===== config.mk =====
export PLATFORM = ihp-sg13g2
export DESIGN_NAME = slot_release_engine
export DESIGN_NICKNAME = d
export VERILOG_FILES = /design/src/rtl/slot_release_engine.sv
export SDC_FILE = /design/constraint.sdc
export NUM_CORES = 1
export LEC_CHECK = 0
export ABC_AREA = 1
export BUFFER_PORTS_ARGS = -buffer_cell sg13g2_buf_4
export CAP_MARGIN = 25
export CELL_PAD_IN_SITES_DETAIL_PLACEMENT = 2
export CELL_PAD_IN_SITES_GLOBAL_PLACEMENT = 2
export CORE_ASPECT_RATIO = 1.2
export CORE_MARGIN = 35
export CORE_UTILIZATION = 38
export CTS_CLUSTER_DIAMETER = 120
export DETAILED_ROUTE_END_ITERATION = 8
export PLACE_DENSITY = 0.91
export SYNTH_ARGS = -nofsm -noshare
export SYNTH_HDL_FRONTEND = slang
export SYNTH_SLANG_ARGS = --single-unit

===== constraint.sdc =====
create_clock -name clk -period 1.77 [get_ports clk]
set_clock_uncertainty 0.1 [all_clocks]
set_input_delay 0.4425 -clock clk [delete_from_list [all_inputs] [get_ports clk]]
set_output_delay 0.4425 -clock clk [all_outputs]
set_load 0.05 [all_outputs]

===== src/rtl/slot_release_engine.sv =====
// Release-side companion to the HDU slot allocator: tracks leases from grants,
// turns completions and lease expiries into one registered free per cycle.
`ifndef HDU_MAX_SLOTS
`define HDU_MAX_SLOTS 4
`endif
`ifndef HDU_SLOT_ID_WIDTH
`define HDU_SLOT_ID_WIDTH 3
`endif

// state   | meaning
// IDLE    | slot free at the allocator, not tracked
// LEASED  | granted, lease counter running, waiting for done or expiry
// PENDING | finished or expired, queued for release to the allocator
module slot_release_engine #(
  parameter int MAX_SLOTS_P    = `HDU_MAX_SLOTS,
  parameter int LEASE_CYCLES_P = 1024,
  localparam int SLOT_W = `HDU_SLOT_ID_WIDTH,
  localparam int CNT_W  = $clog2(LEASE_CYCLES_P + 1),
  localparam int LCNT_W = $clog2(MAX_SLOTS_P + 1)
) (
  input  logic                   clk,
  input  logic                   rst_n,
  input  logic                   alloc_valid,
  input  logic                   alloc_success,
  input  logic [SLOT_W-1:0]      alloc_slot_id,
  input  logic                   done_valid,
  input  logic [SLOT_W-1:0]      done_slot_id,
  output logic                   free_en,
  output logic [SLOT_W-1:0]      free_slot_id,
  output logic [MAX_SLOTS_P-1:0] leased,
  output logic [LCNT_W-1:0]      lease_count,
  output logic                   timeout_pulse,
  output logic [SLOT_W-1:0]      timeout_slot_id,
  output logic                   spurious_done,
  output logic                   grant_err
);

  // A zero lease period would give a zero-width counter; keep at least one bit.
  localparam int CW = (CNT_W < 1) ? 1 : CNT_W;

  localparam logic [1:0] IDLE    = 2'd0;
  localparam logic [1:0] LEASED  = 2'd1;
  localparam logic [1:0] PENDING = 2'd2;

  logic [1:0]        st_q  [MAX_SLOTS_P];
  logic [1:0]        st_d  [MAX_SLOTS_P];
  logic [CW-1:0]     cnt_q [MAX_SLOTS_P];
  logic [CW-1:0]     cnt_d [MAX_SLOTS_P];

  logic              grant;
  logic              g_hit;
  logic              d_hit;
  logic              grant_ok;
  logic              done_ok;
  logic              exp_hit;
  logic [SLOT_W-1:0] exp_id;
  logic              rel_any;
  logic [SLOT_W-1:0] rel_id;
  logic [LCNT_W-1:0] count_d;

  assign grant = alloc_valid & alloc_success;

  // All decisions are taken against the pre-edge slot states.
  always_comb begin
    g_hit    = 1'b0;
    d_hit    = 1'b0;
    grant_ok = 1'b0;
    done_ok  = 1'b0;
    exp_hit  = 1'b0;
    exp_id   = '0;
    rel_any  = 1'b0;
    rel_id   = '0;
    count_d  = '0;
    for (int i = 0; i < MAX_SLOTS_P; i++) begin
      st_d[i]  = st_q[i];
      cnt_d[i] = cnt_q[i];
      g_hit    = grant && (alloc_slot_id == SLOT_W'(i));
      d_hit    = done_valid && (done_slot_id == SLOT_W'(i));
      case (st_q[i])
        IDLE: begin
          if (g_hit) begin
            st_d[i]  = LEASED;
            cnt_d[i] = CW'(LEASE_CYCLES_P);
            grant_ok = 1'b1;
          end
        end
        LEASED: begin
          if (cnt_q[i] != '0) cnt_d[i] = cnt_q[i] - CW'(1);
          if (d_hit) begin
            st_d[i] = PENDING;
            done_ok = 1'b1;
          end else if ((LEASE_CYCLES_P != 0) && (cnt_q[i] == CW'(1))) begin
            st_d[i] = PENDING;
            if (!exp_hit) begin
              exp_hit = 1'b1;
              exp_id  = SLOT_W'(i);
            end
          end
        end
        PENDING: begin
          if (d_hit) done_ok = 1'b1;
          if (!rel_any) begin
            rel_any  = 1'b1;
            rel_id   = SLOT_W'(i);
            st_d[i]  = IDLE;
            cnt_d[i] = '0;
          end
        end
        default: begin
          st_d[i]  = IDLE;
          cnt_d[i] = '0;
        end
      endcase
      count_d = count_d + LCNT_W'(st_d[i] != IDLE);
    end
  end

  always_comb begin
    for (int i = 0; i < MAX_SLOTS_P; i++) leased[i] = (st_q[i] != IDLE);
  end

  always_ff @(posedge clk or negedge rst_n) begin
    if (!rst_n) begin
      for (int i = 0; i < MAX_SLOTS_P; i++) begin
        st_q[i]  <= IDLE;
        cnt_q[i] <= '0;
      end
      free_en         <= 1'b0;
      free_slot_id    <= '0;
      lease_count     <= '0;
      timeout_pulse   <= 1'b0;
      timeout_slot_id <= '0;
      spurious_done   <= 1'b0;
      grant_err       <= 1'b0;
    end else begin
      for (int i = 0; i < MAX_SLOTS_P; i++) begin
        st_q[i]  <= st_d[i];
        cnt_q[i] <= cnt_d[i];
      end
      free_en       <= rel_any;
      if (rel_any) free_slot_id <= rel_id;
      lease_count   <= count_d;
      timeout_pulse <= exp_hit;
      if (exp_hit) timeout_slot_id <= exp_id;
      spurious_done <= done_valid & ~done_ok;
      grant_err     <= grant & ~grant_ok;
    end
  end

endmodule


==> impl_results.md, run 1 <==
* H-tree depth at 4
* Largest cells by area after synthesis: sg13g2_dfrbpq_1, sg13g2_inv_1, sg13g2_o21ai_1
* Highest net fanout along the worst path at 4
* Top-area cell type share of the netlist area at 48.4%
* Peak Freq at 615 MHz
* Via count of the routed design at 3246
* Post-Synthesis Cells at 468
* Die H at 212 µm
* Initial antenna violation count at 0
* Cell chosen for the clock root: sg13g2_buf_4
* Starting density of the core at 39.7%
* Cell area after synthesis at 0.00638 mm²
* Global-route wire length before repair at 22700 µm
* Count of final max-slew check failures at 0
* Synth Register Bits at 63
* Count of buffers from port buffering at 25
* Die Span X at 188 µm
* Nature of the critical path endpoint: register
* Pwr Density at 841 mW/mm²
* Status: finished, violations left
* Worst path slowest cell: sg13g2_nor3_1
* Share of cells above drive strength 1 at 13.9%
* Global route overflow at 0
* Total half-perimeter wirelength after legalization and detailed placement at 11600 µm
* Synth Area per Inst at 13.6 µm²
* First-pass iteration count of the detailed router at 4
* Sum of routed wire length over all layers at 14400 µm
* Placer congestion estimate at 0.496
* Setup Total Neg Slack at 0 ns
* Normalized max-slew margin at 87.6%
* Violations in the final reports: max-fanout violations
* Total CTS buffers at 17
* Crit path time final at 1.63 ns
* Area delta synth->final at 14.7%
* Total power draw at 6.15 mW
* Endpoints failing setup at 0
* Cell taking the most area after synthesis: sg13g2_dfrbpq_1
* CTS tree: built
* Ordered list of cells on the worst path: inv_1 -> nand2_1 -> nand2_1 -> inv_1 -> a21oi_1 -> nor3_1 -> inv_1 -> a21oi_1 -> inv_1 -> nand2_1 -> nand2_1
* WS Path Type: reg -> reg
* Worst min-delay path category: in -> reg
* Maximum capacitance violations at 0
* Yosys synthesis warning count at 1
* Row count at 36
* Pins over their fanout limit at 1
* Required @ worst endpoint at 1.88 ns
* Largest delay share family, worst path: simple AND/OR/NAND/NOR gates
* Least setup slack across all paths after layout at 0.145 ns
* Maximum number of pins on one net before global-route repair at 17
* Final worst-path cycle share at 91.8%
* Die area at 0.0399 mm²
* Number of well taps at 0
* Clock insertion delay at the later pin of the skew report at 0.33 ns
* Avg WL per Cell at 27.0 µm
* Antenna fix cells at 0
* Vias in the first global route at 3417
* 1st-iter DRT viols at 166
* Drc violations at 0
* Delay of the slowest cell on the worst path at 0.29 ns
* Deepest clock path buffer count at 2
* Setup slack after placement at 0.0584 ns
* Residual antenna-violating net count after detailed routing at 0
* CP Launch Type: register
* Hold violation count in the final report at 0
* Number of clock sinks at 63
* Via density at 6.08
* Ports at 28
* Signal arrival time at the worst endpoint at 1.74 ns
* Fin nets at 546
* Worst Max-Slew Pin Slew at 0.310 ns
* GRT Util Overall at 4.89%
* Max rail drop VDD at 11.0 mV
* Sequential cell area fraction in the yosys report at 48.4%
* Clock slew at the register clock pins of the worst setup and hold paths at 0.03 ns
* Total leakage power at 570 nW
* Unique masters post-synth at 28
* Hold bufs inserted after CTS at 0
* Critical path buffer and inverter count at 4
* Area of the core at 0.0161 mm²
==> layout make-up <==
type,count,area [µm²]
Fill cell,1093,8750
Sequential cell,63,3090
Multi-Input combinational cell,307,2730
Timing Repair Buffer,51,562
Inverter,93,524
Clock buffer,17,392
Tie cell,2,14.5
Clock inverter,1,5.44
==> cell usage in the layout (no fill, tap or decap), drive strengths merged <==
master,count
a21o,4
a21oi,37
a22oi,3
and2,1
buf,68
dfrbpq,63
inv,94
nand2,63
nand2b,15
nand3,27
nand3b,1
nand4,5
nor2,65
nor2b,6
nor3,18
nor4,3
o21ai,52
tielo,2
xnor2,6
xor2,1
==> repair_timing <==
item	4_1_cts	5_1_grt
resized for setup	0	1
setup buffers	0	2
setup endpoints to repair	0	4
endpoints found under the hold margin	0	0
==> per-layer routing <==
metal	wire length, µm	up-vias	GRT usage, %
Metal4	258	0	0
Metal5	0	-	0
Metal3	5790	42	7.31
Metal2	8390	1524	12.9
Metal1	-	1680	-
==> sequential cells by signal, indices dropped and copies added (netlist names) <==
signal,flops
timeout_slot_id,2
cnt_q,44
st_q,8
timeout_pulse,1
grant_err,1
lease_count,3
spurious_done,1
free_slot_id,2
free_en,1
==> worst min-delay path: stages <==
cell and delay [ns]:
sg13g2_buf_4 0.07, sg13g2_o21ai_1 0.04, sg13g2_nor4_1 0.04
==> worst paths after layout <==
check	from	end	slack, ns	cells after the start
worst max-delay path	st_q[6]	lease_count[1]	0.14	11
worst min register to register	cnt_q[27]	cnt_q[27]	0.21	2
max in group asynchronous	rst_n	cnt_q[12]	0.92	3
worst max register to register	st_q[6]	lease_count[1]	0.14	11
min in group asynchronous	rst_n	cnt_q[38]	0.36	2
worst min-delay path	done_valid	spurious_done	0.19	3
==> power by group <==
group | internal (mW) | total [mW] | switching (mW)
clock network | 0.681 | 1.08 | 0.403
logic | 0.746 | 2.24 | 1.50
registers | 2.62 | 2.82 | 0.200
total | 4.05 | 6.15 | 2.10
==> per-stage QoR <==
stage               hold slack [ns]  utilization, %  instance area, µm²  std cells
detailed placement            0.194            42.9                6900        514
global route                  0.187            45.5                7320        534
floorplan                     0.167               -                6380        469
CTS                           0.180            45.4                7300        532
finish                        0.195            45.5                7320        534
global placement              0.185            42.9                6900        514
==> logic make-up after synthesis <==
group / after synthesis / share of synthesized area [%]
DFF: 63 / 48.4
buffers and inverters: 97 / 8.73
AOI/OAI and AO/OA: 96 / 14.1
xor gates and xnor gates: 7 / 1.59
other: 1 / 0.114
and+or+nand+nor: 204 / 27.1
==> cell usage after synthesis (all sizes together) <==
master / number
nor2: 65
nand3b: 1
nor4: 3
nand2: 63
tielo: 1
nand3: 27
nor3: 18
o21ai: 52
nand2b: 15
nand4: 5
and2: 1
buf: 4
xor2: 1
a21o: 4
a22oi: 3
nor2b: 6
xnor2: 6
inv: 93
a21oi: 37
dfrbpq: 63
Note: power is estimated with default switching activity, not from simulation.
==> run 2, diff against run 1 <==
Settings changed: BUFFER_PORTS_ARGS -buffer_cell sg13g2_buf_4 to default, CAP_MARGIN 25 to default, CELL_PAD_IN_SITES_DETAIL_PLACEMENT 2 to default, CELL_PAD_IN_SITES_GLOBAL_PLACEMENT 2 to default, CORE_UTILIZATION 38 to 43, DONT_BUFFER_PORTS from default to 1, PLACE_DENSITY 0.91 to 0.69.
==> run 2 against run 1 <==
The flow still finishes with violations (max-fanout violations). Clock-buffer cell count is the same. Sequential share of layout area is 3.0 points higher. Clock power about the same. Register-to-register slack improved by 0.08 ns. First-iteration DRC count increased by 4.2%. Cell count is 7.5% lower. Global-route usage is 0.60 points lower. Critical endpoint is now cnt_q[38]. Largest power group unchanged.
==> impl_results.md, run 2 (synthesis results as in run 1) <==
* Worst path slowest cell: sg13g2_dfrbpq_1 (was sg13g2_nor3_1)
* Ports at 28 (unchanged)
* Residual antenna-violating net count after detailed routing at 0 (unchanged)
* Normalized max-slew margin at 87.8% (was 87.6%)
* Status: finished, violations left (unchanged)
* CTS tree: built (unchanged)
* Post-CTS setup buffers at 0 (unchanged)
* Pwr Density at 852 mW/mm² (was 841 mW/mm²)
* Post-cts sizing count at 0 (unchanged)
* Reg with most FFs: cnt_q (unchanged)
* Largest registers: cnt_q: 44 flops, st_q: 8 flops, lease_count: 3 flops (unchanged)
* Nature of the critical path endpoint: register (unchanged)
* Total power draw at 5.82 mW (was 6.15 mW)
* Worst Max-Slew Pin Slew at 0.305 ns (was 0.310 ns)
* Setup Total Neg Slack at 0 ns (unchanged)
* Ordered list of cells on the worst path: nor2_2 -> nand2_2 -> nor2_2 -> nand2_2 -> nor2_2 -> nand2_2 -> nor2_2 -> nand3_1 -> inv_2 -> nor2_2 -> inv_4 -> a21oi_1 -> o21ai_1 (was inv_1 -> nand2_1 -> nand2_1 -> inv_1 -> a21oi_1 -> nor3_1 -> inv_1 -> a21oi_1 -> inv_1 -> nand2_1 -> nand2_1)
* WS Path Type: reg -> reg (unchanged)
* Area after DPL at 0.00643 mm² (was 0.00690 mm²)
* Avg WL per Cell at 23.2 µm (was 27.0 µm)
* Hold bufs inserted after CTS at 0 (unchanged)
* Die area at 0.0369 mm² (was 0.0399 mm²)
* Row count at 34 (was 36)
* Startpoint of the worst setup timing path: cnt_q[34] (was st_q[6])
* Total CTS buffers at 17 (unchanged)
* CP Launch Type: register (unchanged)
* Total leakage power at 491 nW (was 570 nW)
* Maximum capacitance violations at 0 (unchanged)
* Startpoint of the worst-slack reg-to-reg timing path: cnt_q[34] (was st_q[6])
* GRT Util Overall at 4.28% (was 4.89%)
* Die H at 203 µm (was 212 µm)
* Count of final max-slew check failures at 0 (unchanged)
* Number of well taps at 0 (unchanged)
* Number of clock sinks at 63 (unchanged)
* Total half-perimeter wirelength after legalization and detailed placement at 8770 µm (was 11600 µm)
* Critical path buffer and inverter count at 2 (was 4)
* Max rail drop VDD at 7.45 mV (was 11.0 mV)
* Worst min-delay path category: in -> async (was in -> reg)
* Vias in the first global route at 2964 (was 3417)
* Pins over their fanout limit at 1 (unchanged)
* Drc violations at 0 (unchanged)
* Highest net fanout along the worst path at 8 (was 4)
* Via density at 6.04 (was 6.08)
* Peak Freq at 646 MHz (was 615 MHz)
* Clock insertion delay at the later pin of the skew report at 0.33 ns (about the same)
* Largest delay share family, worst path: simple AND/OR/NAND/NOR gates (unchanged)
* Clock slew at the register clock pins of the worst setup and hold paths at 0.03 ns (about the same)
* Endpoints failing setup at 0 (unchanged)
* Share of cells above drive strength 1 at 9.11% (was 13.9%)
* Count of buffers from port buffering at 0 (was 25)
* First-pass iteration count of the detailed router at 4 (unchanged)
* Antenna fix cells at 0 (unchanged)
* Fin nets at 506 (was 546)
* Deepest clock path buffer count at 2 (unchanged)
* Crit path time final at 1.55 ns (was 1.63 ns)
* Max FFs per register at 44 (unchanged)
* Die Span X at 181 µm (was 188 µm)
* Global-route wire length before repair at 18300 µm (was 22700 µm)
* Sum of routed wire length over all layers at 11400 µm (was 14400 µm)
* Placer congestion estimate at 0.496 (about the same)
* Initial antenna violation count at 0 (unchanged)
* Signal arrival time at the worst endpoint at 1.64 ns (was 1.74 ns)
* Cell occurring most often along the worst timing path: sg13g2_nor2_2
* H-tree depth at 4 (unchanged)
* Area delta synth->final at 7.08% (was 14.7%)
* Most used cells in the layout excluding fill and tap cells: sg13g2_inv_1, sg13g2_dfrbpq_1, sg13g2_nand2_1, sg13g2_o21ai_1, sg13g2_nor2_1 (unchanged)
* Most common cell after layout, fill and taps aside: sg13g2_inv_1 (unchanged)
* Final worst-path cycle share at 87.5% (was 91.8%)
* Final standard cell area without fillers at 0.00683 mm² (was 0.00732 mm²)
* 1st-iter DRT viols at 173 (was 166)
* Cell chosen for the clock root: sg13g2_buf_4 (unchanged)
* Delay of the slowest cell on the worst path at 0.20 ns (was 0.29 ns)
* Hold violation count in the final report at 0 (unchanged)
* RSZ-0062 raised after global routing: false
* Global route overflow at 0 (unchanged)
* Area of the core at 0.0143 mm² (was 0.0161 mm²)
* Required @ worst endpoint at 1.86 ns (was 1.88 ns)
* Via count of the routed design at 2986 (was 3246)
* Maximum number of pins on one net before global-route repair at 64 (was 17)
* Violations in the final reports: max-fanout violations (unchanged)
* Starting density of the core at 44.8% (was 39.7%)
run 2: cell types whose count changed in the layout (fill, tap and decap cells not counted):
| cell | change |
|---|---|
| sg13g2_a21oi_1 | +1 |
| sg13g2_a21oi_2 | -1 |
| sg13g2_buf_1 | -12 |
| sg13g2_buf_2 | -2 |
| sg13g2_buf_4 | -26 |
run 2: metal layers:
| layer | part of all wire [%] | track usage [%] | wire length, µm |
|---|---|---|---|
| Metal5 | 0 | 0 | 0 |
| Metal3 | 41 | 6.52 | 4640 |
| Metal4 | 3.6 | 0 | 415 |
| Metal2 | 56 | 11.1 | 6380 |
run 2: path summary, 6_finish.rpt:
path | to | slack, ns | depth (start not counted)
worst min-delay path | cnt_q[29] | 0.12 | 0
min in group clk | spurious_done | 0.12 | 2
worst min register to register | cnt_q[17] | 0.19 | 2
max in group asynchronous | cnt_q[16] | 1.40 | 0
worst max-delay path | cnt_q[38] | 0.22 | 13
worst max register to register | cnt_q[38] | 0.22 | 13
run 2: cell type report:
class,instances,area (µm²)
clock buffer,17,392
clock inverter,1,5.44
timing repair buffer,11,79.8
sequential,63,3090
tie,2,14.5
multi-input combinational,307,2730
fill,865,7420
inverter,93,524
run 2: where the power goes:
part | total, mW | internal, mW | switching (mW)
clock | 1.08 | 0.681 | 0.394
sequential | 2.95 | 2.62 | 0.327
combinational | 1.79 | 0.598 | 1.19
total | 5.82 | 3.90 | 1.91
run 2: per-stage QoR:
step                      std cells  worst slack [ns]  utilization (%)  hold WS (ns)
after floorplan                 469             0.345                -         0.167
after global placement          476             0.202             45.1         0.184
after detailed placement        476             0.174             45.1         0.188
after CTS                       494             0.220             47.9         0.111
after global routing            494            0.0736             47.9         0.106
final                           494             0.221             47.9         0.119
